## src/rtl/wb_result_unit.sv

```systemverilog
// Writeback result unit: selects ALU or extended load data and drives the register-file write port.
// Optional WB_BYPASS_EN adds fwd_valid/fwd_reg/fwd_data mirrors of the write port for operand bypass.
module wb_result_unit #(
  parameter int unsigned DATA_W   = 64,
  parameter int unsigned REG_AW   = 5,
  parameter int unsigned ZERO_REG = 31,
  parameter int unsigned TIMEOUT  = 16
) (
  input  logic              clk,
  input  logic              reset,
  input  logic              issue_valid,
  output logic              issue_ready,
  input  logic [DATA_W-1:0] ALUResult,
  input  logic              MemtoReg,
  input  logic              RegWriteIn,
  input  logic [REG_AW-1:0] WriteRegIn,
  input  logic [1:0]        MemSize,
  input  logic              MemSigned,
  input  logic              mem_rvalid,
  input  logic [DATA_W-1:0] ReadData,
  output logic [DATA_W-1:0] WriteData,
  output logic [REG_AW-1:0] WriteReg,
  output logic              RegWrite,
  output logic              load_err
`ifdef WB_BYPASS_EN
  ,
  output logic              fwd_valid,
  output logic [REG_AW-1:0] fwd_reg,
  output logic [DATA_W-1:0] fwd_data
`endif
);

  localparam int unsigned TMR_W = $clog2(TIMEOUT + 1);

  localparam logic [1:0] S_IDLE     = 2'd0;
  localparam logic [1:0] S_WAIT_MEM = 2'd1;
  localparam logic [1:0] S_WRITE    = 2'd2;

  logic [1:0]        r_state;
  logic [TMR_W-1:0]  r_timer;
  logic [1:0]        r_size;
  logic              r_signed;
  logic              r_we;
  logic [REG_AW-1:0] r_reg;

  logic [1:0]        w_state_nxt;
  logic [TMR_W-1:0]  w_timer_nxt;
  logic [TMR_W-1:0]  w_timer_inc;
  logic [1:0]        w_size_nxt;
  logic              w_signed_nxt;
  logic              w_we_nxt;
  logic [REG_AW-1:0] w_reg_nxt;
  logic [DATA_W-1:0] w_wdata_nxt;
  logic [REG_AW-1:0] w_wreg_nxt;
  logic              w_regwrite_nxt;
  logic              w_load_err_nxt;
  logic              w_accept;
  logic              w_we_in;
  logic [DATA_W-1:0] w_ext;

  assign issue_ready = (r_state != S_WAIT_MEM);
  assign w_accept    = issue_valid && issue_ready;
  assign w_we_in     = RegWriteIn && (WriteRegIn != REG_AW'(ZERO_REG));
  assign w_timer_inc = r_timer + TMR_W'(1);

  // Sub-word load extension using the size/sign latched at issue
  always_comb begin
    w_ext = ReadData;
    case (r_size)
      2'd0:    w_ext = {{(DATA_W-8){r_signed & ReadData[7]}}, ReadData[7:0]};
      2'd1:    w_ext = {{(DATA_W-16){r_signed & ReadData[15]}}, ReadData[15:0]};
      2'd2:    w_ext = {{(DATA_W-32){r_signed & ReadData[31]}}, ReadData[31:0]};
      default: w_ext = ReadData;
    endcase
  end

  // Next-state and next-output logic
  always_comb begin
    w_state_nxt    = r_state;
    w_timer_nxt    = r_timer;
    w_size_nxt     = r_size;
    w_signed_nxt   = r_signed;
    w_we_nxt       = r_we;
    w_reg_nxt      = r_reg;
    w_wdata_nxt    = WriteData;
    w_wreg_nxt     = WriteReg;
    w_regwrite_nxt = 1'b0;
    w_load_err_nxt = 1'b0;
    case (r_state)
      S_WAIT_MEM: begin
        if (mem_rvalid) begin
          w_wdata_nxt    = w_ext;
          w_wreg_nxt     = r_reg;
          w_regwrite_nxt = r_we;
          w_state_nxt    = S_WRITE;
        end else if (w_timer_inc == TMR_W'(TIMEOUT)) begin
          w_load_err_nxt = 1'b1;
          w_timer_nxt    = '0;
          w_state_nxt    = S_IDLE;
        end else begin
          w_timer_nxt = w_timer_inc;
        end
      end
      default: begin
        if (w_accept) begin
          w_size_nxt   = MemSize;
          w_signed_nxt = MemSigned;
          w_we_nxt     = w_we_in;
          w_reg_nxt    = WriteRegIn;
          if (MemtoReg) begin
            w_timer_nxt = '0;
            w_state_nxt = S_WAIT_MEM;
          end else begin
            w_wdata_nxt    = ALUResult;
            w_wreg_nxt     = WriteRegIn;
            w_regwrite_nxt = w_we_in;
            w_state_nxt    = S_WRITE;
          end
        end else begin
          w_state_nxt = S_IDLE;
        end
      end
    endcase
  end

  always_ff @(posedge clk or posedge reset) begin
    if (reset) begin
      r_state   <= S_IDLE;
      r_timer   <= '0;
      r_size    <= 2'd0;
      r_signed  <= 1'b0;
      r_we      <= 1'b0;
      r_reg     <= '0;
      WriteData <= '0;
      WriteReg  <= '0;
      RegWrite  <= 1'b0;
      load_err  <= 1'b0;
    end else begin
      r_state   <= w_state_nxt;
      r_timer   <= w_timer_nxt;
      r_size    <= w_size_nxt;
      r_signed  <= w_signed_nxt;
      r_we      <= w_we_nxt;
      r_reg     <= w_reg_nxt;
      WriteData <= w_wdata_nxt;
      WriteReg  <= w_wreg_nxt;
      RegWrite  <= w_regwrite_nxt;
      load_err  <= w_load_err_nxt;
    end
  end

`ifdef WB_BYPASS_EN
  assign fwd_valid = RegWrite;
  assign fwd_reg   = WriteReg;
  assign fwd_data  = WriteData;
`endif

endmodule
```

## config.mk

```make
export PLATFORM = asap7
export DESIGN_NAME = wb_result_unit
export DESIGN_NICKNAME = d
export VERILOG_FILES = /design/src/rtl/wb_result_unit.sv
export SDC_FILE = /design/constraint.sdc
export NUM_CORES = 1
export LEC_CHECK = 0
export BUFFER_PORTS_ARGS = -buffer_cell BUFx2_ASAP7_75t_R
export CAP_MARGIN = 20
export CORE_MARGIN = 2
export CORE_UTILIZATION = 55
export CORNER = TC
export DETAILED_ROUTE_END_ITERATION = 10
export HOLD_SLACK_MARGIN = 2.0
export PLACE_DENSITY_LB_ADDON = 0.25
export SYNTH_ARGS = -nofsm -noshare
export SYNTH_HDL_FRONTEND = slang
export SYNTH_SLANG_ARGS = --single-unit
```

## constraint.sdc

```tcl
# times in ps, capacitances in fF
create_clock -name clk -period 524 [get_ports clk]
set_input_delay 78.6 -clock clk [delete_from_list [all_inputs] [get_ports clk]]
set_output_delay 78.6 -clock clk [all_outputs]
set_load 3 [all_outputs]
```

==> results of run 1 <==
-- cells by family (layout without fill, tap and decap cells) --
kind of cell | after synthesis | count (layout) | share of synthesized area
simple gates | 116 | 116 | 0.147
compound gates | 190 | 190 | 0.278
flops | 87 | 87 | 0.466
buf+inv | 128 | 314 | 0.108
other cells | 1 | 87 | 0.000618
-- cell usage after synthesis --
cell / number / area (µm²)
BUFx3: 6 / 0.525
AO22x2: 24 / 3.50
AND4x1: 3 / 0.306
BUFx6f: 6 / 0.875
OR4x1: 1 / 0.102
NOR2x1: 5 / 0.437
AO21x1: 100 / 8.75
AND3x1: 9 / 0.787
INVx1: 80 / 3.50
OA211x2: 38 / 4.43
OR2x2: 1 / 0.0875
OA21x2: 21 / 2.14
BUFx4f: 4 / 0.467
INVx2: 3 / 0.175
AND2x2: 11 / 0.962
TIEHIx1: 1 / 0.0437
OR3x1: 68 / 5.95
INVx4: 1 / 0.0875
AO32x1: 2 / 0.233
OAI21x1: 5 / 0.583
AND3x4: 1 / 0.204
DFFASRHQNx1: 87 / 33.0
NOR2x2: 1 / 0.146
BUFx2: 28 / 2.04
AND5x1: 1 / 0.117
NAND2x1: 15 / 1.31
-- layout make-up --
type / count / area, µm²
Multi-Input combinational cell: 306 / 30.0
Timing Repair Buffer: 216 / 15.8
Inverter: 84 / 3.79
Clock buffer: 14 / 1.62
Fill cell: 710 / 34.5
Sequential cell: 87 / 33.0
Tie cell: 87 / 3.81
Tap cell: 82 / 2.39
-- worst max path at each step --
stage                     from  cells after the start          end  slack [ps]
CTS                 r_state[1]                      3  issue_ready         119
detailed placement  r_state[1]                      6  WriteReg[2]         137
floorplan                reset                      1     RegWrite         217
global route        r_state[1]                      6  WriteReg[4]         103
finish              r_state[1]                      6  WriteReg[4]         118
global placement    r_state[1]                      6  WriteReg[3]         140
-- power by group through the flow --
stage,logic [mW],registers [mW],clock network [mW]
final,0.312,0.273,0.117
after global routing,0.327,0.276,0.124
after CTS,0.313,0.273,0.118
after detailed placement,0.312,0.278,0
after global placement,0.308,0.277,0
after floorplan,0.232,0.272,0
-- metal layers --
metal	up-vias	routed length, µm
M1	2234	-
M2	3139	626
M3	591	829
M4	127	336
M5	0	194
M6	0	0
M7	-	0
-- through the flow --
step / area (µm²) / hold WS, ps / utilization
global route: 90.5 / 30.7 / 0.724
floorplan: 74.5 / 63.7 / -
finish: 90.5 / 34.9 / 0.724
detailed placement: 88.9 / 66.7 / 0.711
CTS: 90.5 / 33.0 / 0.724
global placement: 88.9 / 66.1 / 0.711
-- critical path, cell delays in order, from the launching register on --
cell and delay, ps:
DFFASRHQNx1 93, INVx1 31, OA211x2 63, NOR2x2 23
INVx2 57, OA211x2 81, AO21x1 24
==> results.md, run 1 <==
* Status: completed
* Finished Layout Cells at 876
* Clock root buffer: BUFx4
* Largest net degree at the start of global routing at a little over 100
* Post-Syn Area at 70.7 µm²
* Setup WS pre-CTS at 137 ps
* M2 Track Usage GR at 0.211
* Antenna-violating nets left at 0
* Tmin final at between 400 and 500 ps
* Final HPWL DP at ~1500 µm
* Seq/Total Area, Yosys at 0.466
* PortBufs at between 200 and 250
* Sequential share of power at 0.388
* CTS clk-pin slew, worst paths at 24 ps
* Synthesized instance count at between 500 and 600
* Yosys Warn Count at 1
* Post-CTS Resized at 0
* Global-route wire length before repair at 2980 µm
* Origin of the worst min-delay path: MemSigned
* Relative slew slack at 0.297
* CP Data Arrival Time at 463 ps
* Mean Syn Cell Area at between 0.1 and 0.15 µm²
* Crit-path max FO at 54
* DRC at 0
* R2R setup slack at ~120 ps
* GRT busiest layer: M2
* Cell row count at 41
* CTS tree: built
* Core ar. at between 100 and 150 µm²
* Least-Margin Pin Slew at about 220 ps
* GRT M4 Usage at 0.0532
* Yosys reg bits at 87
* Layout cell share with drive strength beyond 1 at 0.418
* RSZ-0062 raised after global routing: no
* Global Route M3 Usage at 0.176
* Worst Hold Depth at 2
* Min-Delay Path Class: in -> reg
* Leakage at 61.1 nW
* Gr ovfl total at 0
* # Max-Cap Violations at 0
* Setup violators final at 0
* CP Capture Type: flip-flop
* DR WL/cell at 2.27 µm
* FF-to-FF Start: r_state[1]
* Reg2Reg Depth at 6
* Final Hold Viols at 0
* Vias/cell at 6.95
* PnR worst setup slack at 118 ps
* Die H at 15.3 µm
* Clk network pwr share at 0.167
* Ports at 214
* R2R Path End: WriteReg[4]
* Combinational share of power at 0.445
* Switch Pwr at 0.256 mW
* Most frequent cells in the layout: BUFx2 (215), AO21x1 (100), DFFASRHQNx1 (87), TIEHIx1 (87), INVx1 (79)
* Die W at approximately 15 µm
* WL final at 1990 µm
* Net Sw Frac at 0.365
* Max Freq at 2.47 GHz
* Most common cell after layout, fill and taps aside: BUFx2
* Cts hold-fix bufs at 0
* Detailed Route Iter0 Violations at 169
* Clock Sinks at 87
* Setup CP Type: reg -> reg
* Vias after detailed routing at 6091
* Pint at 0.446 mW
* H-tree level count at 3
* GRT Overall Usage at 0.100
* Area Growth Syn to Fin at 27.9%
* Dpl cells at approximately 860
* Antenna cells at 0
* Vias in the first global route at 5627
* Reg with most FFs: WriteData
* Starting Density at 0.566
* TritonCTS Buffers at 9
* First-pass DRT Iterations at 4
* Final Cycle Share at 0.774
* Max FFs per register at 64
* Final Max Tran Viols at 0
* Required time of the worst setup path at about 580 ps
* Worst Hold Path EP: r_signed
* Post-route setup TNS at 0 ps
* Max VDD drop at 0.00519 V
* PwrDens at around 7800 nW/µm²
* Final setup skew at 3.91 ps
* Die area at 235 µm²
* Setup crit start kind: flip-flop
* Placer Congestion at 0.551
* Power Total at 0.702 mW
* Worst-Skew Late Latency at 64 ps
* Nets at 933
* Clk buf depth at 2
* Synth unique cells at 26
* Post-CTS setup buffers at 0
Power figures use the tool's default switching activity.
==> run 2: changes to the inputs <==
--- a/config.mk
+++ b/config.mk
@@ -8,7 +8,7 @@
 export BUFFER_PORTS_ARGS = -buffer_cell BUFx2_ASAP7_75t_R
 export CAP_MARGIN = 20
 export CORE_MARGIN = 2
-export CORE_UTILIZATION = 55
+export CORE_UTILIZATION = 51
 export CORNER = TC
 export DETAILED_ROUTE_END_ITERATION = 10
 export HOLD_SLACK_MARGIN = 2.0
==> constraint.sdc (replaced) <==
# times in ps, capacitances in fF
create_clock -name clk -period 395 [get_ports clk]
set_input_delay 59.25 -clock clk [delete_from_list [all_inputs] [get_ports clk]]
set_output_delay 59.25 -clock clk [all_outputs]
set_load 3 [all_outputs]
==> results.md, run 2 (same netlist as run 1, synthesis figures left out) <==
* Post-route setup TNS at 0 ps (unchanged)
* Final setup skew at 3.96 ps (+0.0498 ps)
* Clk buf depth at 2 (unchanged)
* Cts hold-fix bufs at 0 (unchanged)
* Dpl cells at 873 (+1.3%)
* M2 WL at 632 µm (+0.96%)
* Max Freq at 2.71 GHz (+10%)
* Detailed Route Iter0 Violations at 178 (+5.3%)
* Setup crit start kind: flip-flop
* Tmin final at 369 ps (-37.0 ps)
* Final Max Tran Viols at 0 (unchanged)
* Most common cell after layout, fill and taps aside: BUFx2
* Clk network pwr share at 0.169 (+0.002)
* Die W at 15.8 µm (+2.8%)
* Reg2Reg Depth at 6 (unchanged)
* CTS tree: built
* Clock root buffer: BUFx4
* Die H at 15.8 µm (+2.8%)
* DRC at 0 (unchanged)
* Min-Delay Path Class: in -> reg
* Vias in the first global route at 5653 (+0.46%)
* Max FFs per register at 64 (unchanged)
* CTS clk-pin slew, worst paths at 25 ps (about the same)
* Combinational share of power at 0.446 (about the same)
* First-pass DRT Iterations at 3 (-1)
* Relative slew slack at 0.400 (+0.103)
* Net Sw Frac at 0.367 (+0.00158)
* Largest net degree at the start of global routing at 102 (unchanged)
* Worst-Skew Late Latency at 64 ps (about the same)
* Antenna-violating nets left at 0 (unchanged)
* Clock Sinks at 87 (unchanged)
* Setup CP Type: reg -> reg
* Reg with most FFs: WriteData
* Antenna cells at 0 (unchanged)
* Starting Density at 0.520 (-0.0462)
* Pint at 0.593 mW (+33%)
* Cell row count at 43 (+4.9%)
* Wire length on M4 at 295 µm (-12%)
* Finished Layout Cells at 888 (+1.4%)
* RSZ-0062 raised after global routing: no
* Final Hold Viols at 0 (unchanged)
* Gr ovfl total at 0 (unchanged)
* Vias after detailed routing at 6164 (+1.2%)
* CP max stage delay at 83 ps (-10 ps)
* H-tree level count at 3 (unchanged)
* Layout cell share with drive strength beyond 1 at 0.424 (+0.00580)
* Least-Margin Pin Slew at 192 ps (-32.9 ps)
* Leakage at 62.4 nW (+2.0%)
* CP Cell Sequence: INVx4, AND3x4, NOR2x2, BUFx6f, OR3x1, OA211x2
* CP max stage cell: DFFASRHQNx1
* Final HPWL DP at 1520 µm (+1.6%)
* Required time of the worst setup path at 454 ps (-128 ps)
* # Max-Cap Violations at 0 (unchanged)
* Post-CTS Resized at 0 (unchanged)
* Global-route wire length before repair at 2960 µm (-0.60%)
* Nets at 940 (+0.75%)
* Layout fillers at 769 (+8.3%)
* Setup violators final at 0 (unchanged)
* Sequential share of power at 0.385 (-0.003)
* Die area at 249 µm² (+5.8%)
* Worst Hold Depth at 2 (unchanged)
* TritonCTS Buffers at 9 (unchanged)
* Area Growth Syn to Fin at 29.2%
* M3 wire length at 836 µm (+0.84%)
* Vias/cell at 6.94 (-0.17%)
* Final hold slack at 13.9 ps (-21.0 ps)
* WL final at 1970 µm (-0.70%)
* Post-Route Utilization at 0.672 (-0.0523)
* Final Cycle Share at 0.933 (+0.159)
* Most frequent cells in the layout: BUFx2 (214), AO21x1 (100), DFFASRHQNx1 (87), TIEHIx1 (87), INVx1 (79)
* Switch Pwr at 0.343 mW (+34%)
* Ports at 214 (unchanged)
* Crit-path max FO at 101 (+87%)
* CP Capture Type: flip-flop
* Post-CTS setup buffers at 0 (unchanged)
* GRT Overall Usage at 0.0935 (-0.00676)
* PortBufs at 213 (unchanged)
* Status: completed
* Max VDD drop at 0.00410 V (-21%)
* Power Total at 0.937 mW (+33%)
* Placer Congestion at 0.570 (+3.4%)
* PwrDens at 10200 nW/µm² (+32%)
* CP Data Arrival Time at 428 ps (-36 ps)
* Core ar. at 136 µm² (+8.9%)
* DR WL/cell at 2.22 µm (-2.0%)
==> run 2: changes by cell type in the layout (fill, tap and decap cells not counted), sizes merged <==
cell and change:
BUF +6, INV +2
==> run 2: final timing paths <==
kind	from	end	slack (ps)
max	r_state[0]	WriteData[35]	26
min	MemSize[1]	r_size[1]	14
max reg2reg	r_state[0]	WriteData[35]	26
min reg2reg	r_timer[4]	r_timer[4]	68
max in group asynchronous	reset	WriteData[40]	266
min in group asynchronous	reset	WriteData[42]	22
==> run 2: power by group through the flow <==
stage	Clock, mW	Combinational, mW	Sequential [mW]
floorplan	0	0.308	0.361
global placement	0	0.414	0.366
detailed placement	0	0.418	0.368
CTS	0.160	0.420	0.361
global route	0.168	0.438	0.364
finish	0.159	0.418	0.360
==> run 2: per-stage QoR <==
stage | worst slack, ps | area (µm²)
final | 26.3 | 91.4
after global routing | 28.0 | 91.4
after CTS | 55.5 | 91.4
after detailed placement | 59.2 | 89.7
after global placement | 60.5 | 89.7
after floorplan | 107 | 74.5
==> run 2: final cells by class <==
cell class,count,area (µm²),area share
inverter,84,3.79,0.0415
sequential,87,33.0,0.361
timing repair buffer,223,16.6,0.181
tie,87,3.81,0.0416
clock inverter,2,0.160,0.00175
tap,86,2.51,0.0274
clock buffer,13,1.55,0.0169
multi-input combinational,306,30.0,0.329
==> run 2: critical path, delay by kind of cell (launching register included) <==
family	cells	cell delay [ps]
and+or+nand+nor	3	123
AOI/OAI and AO/OA	1	36
DFF	1	83
buffers and inverters	2	66
==> run 2: layer usage <==
metal / part of all wire / global-route usage
M6: 0 / 0
M7: 0 / 0
M3: 0.42 / 0.166
M2: 0.32 / 0.189
M4: 0.15 / 0.0497
M5: 0.11 / 0.0620
